$ cat config.mk
export PLATFORM = asap7
export DESIGN_NAME = mips_cpu_store
export DESIGN_NICKNAME = d
export VERILOG_FILES = /design/src/rtl/mips_cpu_pkg.sv /design/src/rtl/mips_cpu_store_format.sv /design/src/rtl/mips_cpu_store.sv
export SDC_FILE = /design/constraint.sdc
export NUM_CORES = 1
export LEC_CHECK = 0
export ABC_AREA = 1
export CAP_MARGIN = 20
export CORE_MARGIN = 0.5
export CORE_UTILIZATION = 60
export CORNER = BC
export CTS_CLUSTER_DIAMETER = 5
export DETAILED_ROUTE_END_ITERATION = 10
export DONT_BUFFER_PORTS = 1
export GPL_TIMING_DRIVEN = 0
export MAX_ROUTING_LAYER = M5
export PLACE_DENSITY = 0.78
export SLEW_MARGIN = 15
export SYNTH_ARGS = -nofsm -noshare
export SYNTH_HDL_FRONTEND = slang
export SYNTH_SLANG_ARGS = --single-unit
$ cat constraint.sdc
# times in ps, capacitances in fF
create_clock -name clk -period 240 [get_ports clk]
set_input_delay 0 -clock clk [delete_from_list [all_inputs] [get_ports clk]]
set_output_delay 0 -clock clk [all_outputs]
set_load 1 [all_outputs]
$ cat src/rtl/mips_cpu_pkg.sv
// mips_cpu_pkg: opcodes and store-path state shared by the CPU memory units
package mips_cpu_pkg;
    localparam logic [5:0] OP_SB = 6'b101000;
    localparam logic [5:0] OP_SH = 6'b101001;
    localparam logic [5:0] OP_SW = 6'b101011;
    typedef enum logic [1:0] {ST_IDLE, ST_READ, ST_WRITE} store_state_e;
    // Expand a 4-bit lane enable into a 32-bit bit mask.
    function automatic logic [31:0] lane_mask(input logic [3:0] be);
        return {{8{be[3]}}, {8{be[2]}}, {8{be[1]}}, {8{be[0]}}};
    endfunction
endpackage

$ cat src/rtl/mips_cpu_store_format.sv
// mips_cpu_store_format: steers register bytes onto big-endian memory lanes
// Ports:
//   op_i       store opcode (instruction[31:26])
//   off_i      byte offset within the word (addr[1:0])
//   rt_i       store source register
//   data_o     lane-formatted write data, disabled lanes zero
//   be_o       per-lane byte enable
//   store_o    opcode is SB/SH/SW
//   misalign_o SH on odd address or SW not word aligned
module mips_cpu_store_format
    import mips_cpu_pkg::*;
(
    input  logic [5:0]  op_i,
    input  logic [1:0]  off_i,
    input  logic [31:0] rt_i,
    output logic [31:0] data_o,
    output logic [3:0]  be_o,
    output logic        store_o,
    output logic        misalign_o
);
    logic sb, sh, sw;
    logic [4:0] sh_amt;
    assign sb = op_i == OP_SB;
    assign sh = op_i == OP_SH;
    assign sw = op_i == OP_SW;
    assign sh_amt = {off_i, 3'b000};
    assign store_o = sb | sh | sw;
    assign misalign_o = (sh & off_i[0]) | (sw & |off_i);
    // Lane k holds the byte at address offset k, so the MSB of a halfword lands on the lower lane.
    assign data_o = sw ? {rt_i[7:0], rt_i[15:8], rt_i[23:16], rt_i[31:24]}
                  : sh ? {16'b0, rt_i[7:0], rt_i[15:8]} << sh_amt
                  : sb ? {24'b0, rt_i[7:0]} << sh_amt
                  : '0;
    assign be_o = sw ? 4'b1111 : sh ? 4'b0011 << off_i : sb ? 4'b0001 << off_i : 4'b0000;
endmodule

$ cat src/rtl/mips_cpu_store.sv
// mips_cpu_store: store path with alignment check and waitrequest write handshake
// Ports:
//   clk, reset            clock, asynchronous active-high reset
//   instr_valid           store request qualifier from execute
//   instruction, addr     opcode source (bits 31:26) and effective address
//   rt_data               store source register
//   busy, done, addr_err  stall request, commit pulse, misalignment pulse
//   mem_*                 data-memory bus (waitrequest style)
// Build option: MIPS_STORE_RMW_EN turns SB/SH into read-merge-write for memories without byte enables.
module mips_cpu_store
    import mips_cpu_pkg::*;
#(
    parameter int ADDR_W = 32
) (
    input  logic              clk,
    input  logic              reset,
    input  logic              instr_valid,
    input  logic [31:0]       instruction,
    input  logic [ADDR_W-1:0] addr,
    input  logic [31:0]       rt_data,
    output logic              busy,
    output logic              done,
    output logic              addr_err,
    output logic [ADDR_W-1:0] mem_address,
    output logic              mem_write,
    output logic              mem_read,
    output logic [3:0]        mem_byteenable,
    output logic [31:0]       mem_writedata,
    input  logic              mem_waitrequest,
    input  logic [31:0]       mem_readdata
);
    store_state_e      state_q;
    logic              busy_q, done_q, err_q, wr_q;
    logic [ADDR_W-1:0] addr_q;
    logic [31:0]       data_q, fdata;
    logic [3:0]        be_q, fbe;
    logic              fstore, fmis;
    logic [5:0]        op;
    assign op = instruction[31:26];
    mips_cpu_store_format u_fmt (
        .op_i(op), .off_i(addr[1:0]), .rt_i(rt_data),
        .data_o(fdata), .be_o(fbe), .store_o(fstore), .misalign_o(fmis)
    );
`ifdef MIPS_STORE_RMW_EN
    logic       rd_q, pend_q;
    logic [3:0] mask_q;
    logic       unused_ok;
    assign unused_ok = ^instruction[25:0];
    assign mem_read = rd_q;
`else
    logic unused_ok;
    assign unused_ok = ^{instruction[25:0], mem_readdata};
    assign mem_read = 1'b0;
`endif
    always_ff @(posedge clk or posedge reset) begin
        if (reset) begin
            state_q <= ST_IDLE;
            busy_q  <= 1'b0;
            done_q  <= 1'b0;
            err_q   <= 1'b0;
            wr_q    <= 1'b0;
            be_q    <= '0;
            addr_q  <= '0;
            data_q  <= '0;
`ifdef MIPS_STORE_RMW_EN
            rd_q    <= 1'b0;
            pend_q  <= 1'b0;
            mask_q  <= '0;
`endif
        end else begin
            done_q <= 1'b0;
            err_q  <= 1'b0;
            case (state_q)
                ST_IDLE: if (instr_valid && fstore) begin
                    if (fmis) begin
                        err_q <= 1'b1;
                    end else begin
                        addr_q <= {addr[ADDR_W-1:2], 2'b00};
                        data_q <= fdata;
                        busy_q <= 1'b1;
`ifdef MIPS_STORE_RMW_EN
                        mask_q <= fbe;
                        if (op != OP_SW) begin
                            state_q <= ST_READ;
                            rd_q    <= 1'b1;
                            pend_q  <= 1'b0;
                            be_q    <= 4'b1111;
                        end else begin
                            state_q <= ST_WRITE;
                            wr_q    <= 1'b1;
                            be_q    <= fbe;
                        end
`else
                        state_q <= ST_WRITE;
                        wr_q    <= 1'b1;
                        be_q    <= fbe;
`endif
                    end
                end
`ifdef MIPS_STORE_RMW_EN
                // Read data is returned the cycle after the read is accepted; merge it then.
                ST_READ: if (!pend_q) begin
                    if (!mem_waitrequest) begin
                        rd_q   <= 1'b0;
                        pend_q <= 1'b1;
                    end
                end else begin
                    data_q  <= (data_q & lane_mask(mask_q)) | (mem_readdata & ~lane_mask(mask_q));
                    pend_q  <= 1'b0;
                    wr_q    <= 1'b1;
                    be_q    <= 4'b1111;
                    state_q <= ST_WRITE;
                end
`endif
                ST_WRITE: if (!mem_waitrequest) begin
                    state_q <= ST_IDLE;
                    wr_q    <= 1'b0;
                    busy_q  <= 1'b0;
                    be_q    <= '0;
                    done_q  <= 1'b1;
                end
                default: state_q <= ST_IDLE;
            endcase
        end
    end
    assign busy           = busy_q;
    assign done           = done_q;
    assign addr_err       = err_q;
    assign mem_address    = addr_q;
    assign mem_write      = wr_q;
    assign mem_byteenable = be_q;
    assign mem_writedata  = data_q;
endmodule

### Word level (Yosys, flattened, before mapping)

Cells that the tools add are included.
W data, S select, Z words.

* eq/ne operators: 7
* shifts and indexed selects: 4
* multiplexer cells: 23
* bitwise logic cells: 6
* reduce and logical (&&, ||, !) cells: 7

Operator list (count)
* $mux W32: 3
* $shl A16 B5 Y32: 1
* $shl A8 B5 Y32: 1
* $mux W4: 6
* $eq A6 B6 Y1 const B: 3
* $mux W1: 8
* $pmux W4 S2: 1
* $mux W2: 3
* $ne A2 B2 Y1 const B: 3
* $reduce_and A3 Y1: 2
* $pmux W2 S2: 1
* $reduce_and A4 Y1: 1
* $shl A1 B2 Y4 const A: 1
* $shl A2 B2 Y4 const A: 1
* $or A1 B1 Y1: 3
* $and A1 B1 Y1: 2
* $eq A2 B2 Y1 const B: 1
* $logic_not A2 Y1: 1
* $pmux W1 S2: 1
* $reduce_bool A2 Y1: 1
* $reduce_or A2 Y1: 1
* $logic_and A1 B1 Y1: 1
* $not A1 Y1: 1

* bits in registers: 71
* output and inout port bits: 73
* word-level logic and storage cells: 54

### Longest topological paths before layout

Gate-level depths: netlist (run 1).

* depth after elaboration: 7
* depth in mapped cells: 10
* gate-level depth less buffers: 8

### Cells and area by module

A second synthesis (run 1) with hierarchy kept.

* cell total of the unflattened synthesis: 689
* area, all modules: 93.531 um^2

By module, submodules not included
* mips_cpu_store: instances 1, cells each 369, area each 56.760 um^2, sequential area each 26.157 um^2
* mips_cpu_store_format: instances 1, cells each 320, area each 36.771 um^2, sequential area each 0.000 um^2

### Least setup slack after synthesis (run 1)

No wires, ideal clock.

* kind: reg2reg
* from: register mem_write (netlist name)
* to: register addr_q[10], in the netlist mem_address[10]
* library setup time: 15.3 ps
* arrival: 169.8 ps
* data required time: 224.7 ps
* path slack: 54.9 ps
* stages on the path, launching flop included: 7
* buffers on the path: 2
* clock period less this slack: 185.1 ps
* cells stage by stage: DFFASRHQNx1 > AND2x2 > NAND2x1 > NOR2x2 > BUFx6f > BUFx3 > OAI21x1

RTL lines
* end signal, assigned: line mips_cpu_store.sv:78 `addr_q <= {addr[ADDR_W-1:2], 2'b00};`
* end, declared: line mips_cpu_store.sv:34 `logic [ADDR_W-1:0] addr_q;`

==> results of run 1 <==
-- state kept, by name, summed over array words and instances, names as in the netlist --
register	flops
done	1
addr_err	1
mem_byteenable	4
mem_write	1
mem_address	30
mem_writedata	32
-- how the worst min path moves through the flow --
stage | startpoint | to | slack [ps]
2_1_floorplan | mem_waitrequest | done | -4
3_3_place_gp | mem_waitrequest | done | -4
3_5_place_dp | mem_waitrequest | done | -4
4_1_cts | rt_data[9] | mem_writedata[17] | -33
5_1_grt | addr[4] | mem_address[4] | 0.6
6_report | addr[4] | mem_address[4] | 1
-- critical path, stage by stage (launching register included) --
cell	delay, ps
DFFASRHQNx1	51
AND2x2	22
NAND2x1	38
NOR2x2	22
BUFx6f	21
BUFx6f	19
NAND2x1	10
BUFx2	15
OAI21x1	8
BUFx2	15
-- logic make-up after synthesis --
logic type | after synthesis
buffers and inverters | 135
DFF | 69
AOI/OAI and AO/OA | 148
other | 2
and+or+nand+nor | 190
-- cell usage after synthesis, drive strengths merged --
library cell / instances / area, um2
NAND3: 14 / 2.38
BUF: 27 / 2.36
NOR3: 3 / 0.481
INV: 108 / 4.81
AND2: 11 / 0.962
AOI22: 2 / 0.292
NAND2: 80 / 7.12
AOI21: 8 / 0.933
DFFASRHQN: 69 / 26.2
OAI21: 121 / 14.1
OA21: 1 / 0.102
TIEHI: 1 / 0.0437
AO21: 9 / 0.787
OAI22: 6 / 0.875
TIELO: 1 / 0.0437
NOR2: 81 / 7.32
AOI211: 1 / 0.175
AND3: 1 / 0.0875
-- layer usage --
layer | global-route usage [%] | wire [um] | vias up
M4 | 4.39 | 192 | 95
M1 | - | - | 2289
M6 | - | 0 | 0
M2 | 29.6 | 529 | 3204
M3 | 30.9 | 959 | 465
M7 | - | 0 | -
M5 | 4.74 | 77 | 0
-- metrics by stage --
stage	power [mW]	setup slack, ps
floorplan	0.601	54.9
global placement	0.618	38.1
detailed placement	0.624	36.8
CTS	1.02	15.7
global route	1.10	-1.62
finish	1.07	7.51
-- what timing repair did --
action	4_1_cts	5_1_grt
hold buffers	143	120
endpoints found under the hold margin	104	57
gates resized for setup	0	0
-- power by group through the flow --
stage,registers (mW),clock network [mW],logic (mW)
detailed placement,0.445,0,0.179
finish,0.440,0.327,0.304
floorplan,0.442,0,0.159
global route,0.444,0.340,0.318
CTS,0.437,0.323,0.258
global placement,0.445,0,0.174
-- final cells by class --
type | instances | area (um2)
Buffer | 27 | 2.36
Clock inverter | 2 | 0.190
Tap cell | 78 | 2.27
Tie cell | 72 | 3.15
Inverter | 108 | 4.83
Clock buffer | 13 | 1.57
Fill cell | 447 | 16.4
Sequential cell | 69 | 26.2
Multi-Input combinational cell | 338 | 35.6
Timing Repair Buffer | 264 | 19.5
==> reports/results.ini, run 1 <==
[cells_and_area]
drive_gt1_share_pct=37.2
post-route-util_pct=85.4
syn_to_final_growth_pct=38.5
final_common_cell=BUFx2
mostFrequentLayoutCells=280 x BUFx2, 121 x OAI21x1, 101 x INVx1
final_cells=971
n_antenna_cell=0
nets=1021
final_area_um2=95.6

[status]
outcome=finished, final reports clean

[worst_setup_path]
reg2reg_to=mem_address[18]
endpoint=mem_address[18]
cp_max_fo=10
reg2reg_slack_ps=8
crit_arrival_ps=275
worstSetupPathType=reg2reg
ff2ff_path_depth=9
cp.required_ps=283
crit_path_end_kind=flip-flop
startpoint_type=flip-flop
r2r_start=mem_write
crit_path_start=mem_write

[global_route]
grt_pass1_vias=5238
grt_use_total_pct=18.6
grt_pass1_wl_um=2490
grt_max_degree=37
grt.overflow.total=0

[sta]
finalCriticalPeriod_ps=232
worstMarginPinSlew_ps=119
setup_violations=0
fmax_mhz=4300
tns_ps=0
fin_crit_sh_pct=96.9
hold_ws_ps=1.29
relSlewSlack_pct=62.8
hold_viol=0
finClkSkew_ps=3.22
drv_slew=0

[power]
p_per_area_nw_per_um2=11200
leakage_nw=54.1
vdd_drop_max_uv=9660
internal_power_mw=0.700
seqPwrFrac_pct=41.1
switching_power_mw=0.371
p_clk_share_pct=30.5
switching_share_pct=34.7
comb_power_share_pct=28.4

[yosys]
synth-compound-area-share_pct=25.0
synth_cell_types=24
syn_area_per_cell_um2=0.127
synth-seq-cells=69
synth_comb_area_leader=simple AND/OR/NAND/NOR gates
synth_adder_area_share_pct=0
yosys.area_share.simple_pct=26.6
synth_xor_xnor_area_share_pct=0
yosysWarnings=1
yosysSeqAreaShare_pct=37.9
syn-instance-count=544
synthesis.area_um2=69.0

[clock_network]
cts_max_level=3
clk_latency_ps=47
cts_root_buf=BUFx4
cts.sinks=69
cts_tree=built
postCtsSetupBuffers=0
cts_buffer_depth=2
clkSlewWorstSetupHoldPaths_ps=18
numCtsBuffers=9

[placed_design]
place_area_um2=74.7
hpwl_um=1080
gp_congestion=0.570
numPortBuffers=0
placedCellCount=693

[detailed_routing]
dr.pass1.iters=4
final_antenna_net_count=0
wl_um=1760
dr_total_vias=6053
drc_errors=0
drt_iter0_markers=128
vias_per_cell=6.23
routedWlPerCell_um=1.81

[min_path]
worstHoldPathCells=6
worstHoldPathType=in2reg

[floorplan]
die_w_um=11.7
initial_core_util_pct=61.6
dieHeight_um=11.7
core-area_um2=112
io_pins=205
die_area_um2=137
num_rows=39

[job]
maxCapViolCount=0

No activity file was read; power rests on OpenSTA's default activity.
==> inputs of run 2 (changes only) <==
CORE_MARGIN = not set   (was 0.5)
==> run 2 against run 1 <==
  * The run now ends with negative hold slack unresolved
  * First-iteration DRC count is 38% lower
  * Cell count is 0.41% higher
  * Count of clock-buffer cells in the layout stayed put
  * Setup slack worse by 0.42 ps
  * Maximum frequency is 0.18% lower
  * Sequential cell count stayed put
  * Power is 4.2% higher
  * Clock skew is 0.26 ps higher
  * Global-route usage is 2.3 points lower
  * Via count is 1.1% higher
  * Register-to-register slack hardly changed
==> reports/results.ini, run 2 (synthesis results as in run 1) <==
[sta]
worstMarginPinSlew_ps=105  ; was 119 ps
drv_slew=0  ; unchanged
hold_ws_ps=-1.47  ; was 1.29 ps
postLayoutSetupSlackWorst_ps=7.09  ; was 7.51 ps
setup_violations=0  ; unchanged
relSlewSlack_pct=67.3  ; was 62.8%
tns_ps=0  ; unchanged
finClkSkew_ps=3.47  ; was 3.22 ps
hold_viol=3  ; was 0
finalCriticalPeriod_ps=233  ; was 232 ps
fmax_mhz=4290  ; was 4300 MHz
rsz0062_at_grt=false
fin_crit_sh_pct=97.0  ; was 96.9%

[cells_and_area]
multi_input_area_um2=35.6  ; unchanged
nFillCells=446  ; was 447
largest_reg_flops=32  ; unchanged
nets=1024  ; was 1,021
n_antenna_cell=0  ; unchanged
mostFrequentLayoutCells=281 x BUFx2, 121 x OAI21x1, 101 x INVx1  ; was 280 x BUFx2, 121 x OAI21x1, 101 x INVx1
post-route-util_pct=85.6  ; was 85.4%
syn_to_final_growth_pct=39.6  ; was 38.5%
final_area_um2=96.4  ; was 95.6 um2
final_common_cell=BUFx2  ; unchanged
seqCellArea_um2=26.2  ; unchanged
drive_gt1_share_pct=37.5  ; was 37.2%

[detailed_routing]
dr.pass1.iters=4  ; unchanged
routedWlPerCell_um=1.92  ; was 1.81 um
drc_errors=0  ; unchanged
dr_total_vias=6120  ; was 6,053
drt_iter0_markers=79  ; was 128
vias_per_cell=6.28  ; was 6.23
wl_um=1870  ; was 1760 um
final_antenna_net_count=0  ; unchanged

[worst_setup_path]
crit_arrival_ps=277  ; was 275 ps
cp.required_ps=284  ; was 283 ps
crit_path_end_kind=flip-flop  ; unchanged
startpoint_type=flip-flop  ; unchanged
worstSetupPathType=reg2reg  ; unchanged
cp_max_fo=10  ; unchanged

[min_path]
worstHoldPathType=in2reg  ; unchanged

[power]
p_per_area_nw_per_um2=11600  ; was 11,200 nW/um2
vdd_drop_max_uv=9950  ; was 9660 uV
total_power_mw=1.12  ; was 1.07 mW
leakage_nw=54.9  ; was 54.1 nW

[floorplan]
num_rows=39  ; unchanged
io_pins=205  ; unchanged
dieHeight_um=12.7  ; was 11.7 um
die_area_um2=162  ; was 137 um2
core-area_um2=113  ; was 112 um2
die_w_um=12.7  ; was 11.7 um
initial_core_util_pct=61.3  ; was 61.6%

[status]
violations=negative hold slack
outcome=complete, but fails checks  ; was finished, final reports clean

[clock_network]
cts_resized=0  ; unchanged
clk_latency_ps=48  ; was 47 ps
cts_max_level=3  ; unchanged
cts_tree=built  ; unchanged
numCtsBuffers=9  ; unchanged
ctsHoldBuffers=147  ; was 143
clkSlewWorstSetupHoldPaths_ps=18  ; about the same
cts_buffer_depth=2  ; unchanged
cts.sinks=69  ; unchanged
cts_root_buf=BUFx4  ; unchanged
postCtsSetupBuffers=0  ; unchanged

[global_route]
grt_max_degree=32  ; was 37
grt_pass1_wl_um=2580  ; was 2490 um
grt_pass1_vias=5251  ; was 5,238
grt_use_total_pct=16.3  ; was 18.6%
grt.overflow.total=0  ; unchanged

[placed_design]
dp_slack_ps=34.4  ; was 36.8 ps
hpwl_um=1160  ; was 1080 um
gp_congestion=0.564  ; was 0.570
numPortBuffers=0  ; unchanged
place_area_um2=75.0  ; was 74.7 um2

[job]
maxCapViolCount=0  ; unchanged

[run 2: changes by cell type in the layout (fill, tap and decap cells not counted)]
cell	before	now
BUFx12	1	3
BUFx16f	1	2
BUFx2	280	281
BUFx8	2	1
INVx3	0	1
[run 2: routing by layer]
layer	GRT usage [%]	up-vias	wire length (um)
M7	-	-	0
M6	-	0	0
M5	4.99	0	94
M4	3.39	96	217
M3	26.9	518	1010
M2	25.5	3210	545
M1	-	2296	-
[run 2: final timing paths]
kind / from / end / slack [ps] / depth (start not counted)
max: mem_write / mem_address[25] / 7 / 9
min: rt_data[0] / mem_writedata[24] / -1 / 5
max reg2reg: mem_write / mem_address[25] / 7 / 9
min reg2reg: mem_byteenable[0] / mem_byteenable[0] / 39 / 1
max in group asynchronous: reset / mem_writedata[3] / 176 / 7
min in group asynchronous: reset / mem_writedata[24] / 9 / 6
[run 2: per-stage QoR]
| step | hold WS [ps] | cells |
|---|---|---|
| finish | -1.47 | 975 |
| detailed placement | -3.61 | 694 |
| global route | -1.33 | 975 |
| global placement | -3.49 | 692 |
| CTS | -33.5 | 857 |
| floorplan | -4.02 | 614 |
[run 2: area by class of cell]
type,instances,area share [%]
tap,78,2.36
multi-input combinational,338,36.9
buffer,27,2.45
clock buffer,13,1.86
sequential,69,27.1
tie,72,3.27
clock inverter,3,0.272
inverter,108,5.01
timing repair buffer,267,20.7
[run 2: power breakdown]
part,internal [mW],switching (mW)
registers,0.391,0.0500
logic,0.145,0.162
clock network,0.200,0.168
[run 2: critical path, stage by stage (launching register included)]
cell and delay, ps:
DFFASRHQNx1 50, AND2x2 22, NAND2x1 39, NOR2x2 23, BUFx6f 21, BUFx6f 20
NAND2x1 9, BUFx2 14, OAI21x1 8, BUFx2 16
==> inputs of run 3 (changes only) <==
CORE_UTILIZATION = 46   (was 60)
PLACE_DENSITY = not set   (was 0.78)
==> run 3 against run 2 <==
  * Wire length down 4.2%
  * Combinational power about the same
  * Critical endpoint is now mem_address[19]
  * Non-clock buffer count rose by 17
  * The run now ends clean
  * Hold slack improved by 2.8 ps
  * Cell count increased by 2.9%
  * Sequential cell count is the same
  * Global-route usage shrank 3.1 points
==> reports/results.ini, run 3 (synthesis results as in run 1) <==
[detailed_routing]
wl_m2_um=639  ; was 545 um
dr.pass1.iters=3  ; was 4
wl_m3_um=933  ; was 1010 um
drc_errors=0  ; unchanged
wl_um=1790  ; was 1870 um
drt_iter0_markers=78  ; was 79
vias_per_cell=5.92  ; was 6.28
dr_total_vias=5940  ; was 6,120
dr_wl_m4_um=135  ; was 217 um
routed.top_layer=M5  ; unchanged
routedWlPerCell_um=1.79  ; was 1.92 um
final_antenna_net_count=0  ; unchanged

[floorplan]
io_pins=205  ; unchanged
die_w_um=14.3  ; was 12.7 um
dieHeight_um=14.3  ; was 12.7 um
core-area_um2=148  ; was 113 um2
initial_core_util_pct=46.6  ; was 61.3%
num_rows=45  ; was 39
die_area_um2=203  ; was 162 um2

[sta]
fin_crit_sh_pct=97.0  ; about the same
hold_ws_ps=1.36  ; was -1.47 ps
relSlewSlack_pct=66.6  ; was 67.3%
worstMarginPinSlew_ps=107  ; was 105 ps
finClkSkew_ps=3.73  ; was 3.47 ps
finalCriticalPeriod_ps=233  ; about the same
rsz0062_at_grt=false  ; unchanged
tns_ps=0  ; unchanged
fmax_mhz=4290  ; about the same
setup_violations=0  ; unchanged
hold_viol=0  ; was 3
drv_slew=0  ; unchanged

[cells_and_area]
n_antenna_cell=0  ; unchanged
final_common_cell=BUFx2  ; unchanged
drive_gt1_share_pct=38.6  ; was 37.5%
largest_reg_flops=32  ; unchanged
syn_to_final_growth_pct=41.3  ; was 39.6%
mostFrequentLayoutCells=299 x BUFx2, 121 x OAI21x1, 101 x INVx1  ; was 281 x BUFx2, 121 x OAI21x1, 101 x INVx1
final_area_um2=97.5  ; was 96.4 um2
nFillCells=804  ; was 446
nets=1041  ; was 1,024

[clock_network]
cts_resized=0  ; unchanged
cts_max_level=3  ; unchanged
postCtsSetupBuffers=0  ; unchanged
clkSlewWorstSetupHoldPaths_ps=19  ; was 18 ps
cts_buffer_depth=2  ; unchanged
cts.sinks=69  ; unchanged
clk_latency_ps=48  ; about the same
numCtsBuffers=9  ; unchanged
cts_tree=built  ; unchanged
cts_root_buf=BUFx4  ; unchanged

[placed_design]
gp_congestion=0.650  ; was 0.564
hpwl_um=1220  ; was 1160 um
numPortBuffers=0  ; unchanged
place_area_um2=75.4  ; was 75.0 um2

[global_route]
grt.overflow.total=0  ; unchanged
grt_pass1_wl_um=2630  ; was 2580 um
grt_pass1_vias=5228  ; was 5,251
grt_max_degree=30  ; was 32
grt_use_total_pct=13.1  ; was 16.3%

[worst_setup_path]
crit_arrival_ps=275  ; was 277 ps
r2r_start=mem_write  ; unchanged
ff2ff_path_depth=9  ; unchanged
cp_max_fo=10  ; unchanged
worstSetupPathType=reg2reg  ; unchanged
cp.required_ps=283  ; was 284 ps
crit_path_start=mem_write  ; unchanged
crit_path_end_kind=flip-flop  ; unchanged
startpoint_type=flip-flop  ; unchanged

[min_path]
worstHoldPathType=in2reg  ; unchanged
min_from=rt_data[0]  ; unchanged
worstHoldPathCells=5  ; unchanged

[job]
maxCapViolCount=0  ; unchanged

[status]
outcome=finished, final reports clean  ; was complete, but fails checks

[power]
p_per_area_nw_per_um2=10700  ; was 11,600 nW/um2
leakage_nw=55.1  ; was 54.9 nW
vdd_drop_max_uv=3580  ; was 9950 uV

[run 3: cell types whose count changed in the layout (fill, tap and decap cells not counted)]
| cell | before | now |
|---|---|---|
| BUFx12 | 3 | 0 |
| BUFx2 | 281 | 299 |
| INVx4 | 1 | 2 |
| BUFx8 | 1 | 2 |
| INVx5 | 1 | 0 |
[run 3: worst paths after layout]
kind / end / slack (ps)
setup / recovery: mem_address[19] / 7
hold / removal: mem_writedata[24] / 1
hold reg to reg: mem_byteenable[1] / 38
max in group asynchronous: mem_writedata[5] / 170
min in group asynchronous: mem_write / 10
setup reg to reg: mem_address[19] / 7
[run 3: layer usage]
metal | global-route usage (%) | vias to the layer above
M3 | 20.6 | 358
M1 | - | 2329
M2 | 21.4 | 3158
M5 | 4.56 | 0
M4 | 2.93 | 95
M6 | - | 0
M7 | - | -
[run 3: area by class of cell]
class                           count  area [um2]  share of cell area [%]
Clock inverter                      3       0.248                   0.254
Clock buffer                       12        1.34                    1.38
Tie cell                           72        3.15                    3.23
Buffer                             27        2.36                    2.42
Inverter                          108        4.83                    4.95
Timing Repair Buffer              284        21.2                    21.7
Multi-Input combinational cell    338        35.6                    36.5
Tap cell                           90        2.62                    2.69
Sequential cell                    69        26.2                    26.8
[run 3: power breakdown]
| group | internal (mW) | switching, mW |
|---|---|---|
| sequential | 0.391 | 0.0477 |
| clock | 0.139 | 0.159 |
| combinational | 0.150 | 0.157 |
| total | 0.679 | 0.363 |
[run 3: worst max-delay path, cell delays in order, from the launching register on]
cell and delay, ps:
DFFASRHQNx1 50, AND2x2 21, NAND2x1 38, NOR2x2 22, BUFx6f 21, BUFx6f 21
NAND2x1 10, BUFx2 15, OAI21x1 8, BUFx2 15
[run 3: metrics by stage]
step | setup slack (ps) | utilization [%] | cells | power [mW]
floorplan | 54.9 | - | 614 | 0.601
CTS | 13.7 | 59.2 | 869 | 1.00
detailed placement | 34.6 | 50.8 | 706 | 0.629
global route | 1.93 | 65.8 | 1003 | 1.08
finish | 7.08 | 65.8 | 1003 | 1.04
global placement | 35.5 | 50.4 | 704 | 0.622
[run 3: timing repair]
item	CTS	global route
hold buffers	148	134
endpoints found under the hold margin	137	58
endpoints found under the setup margin	0	0
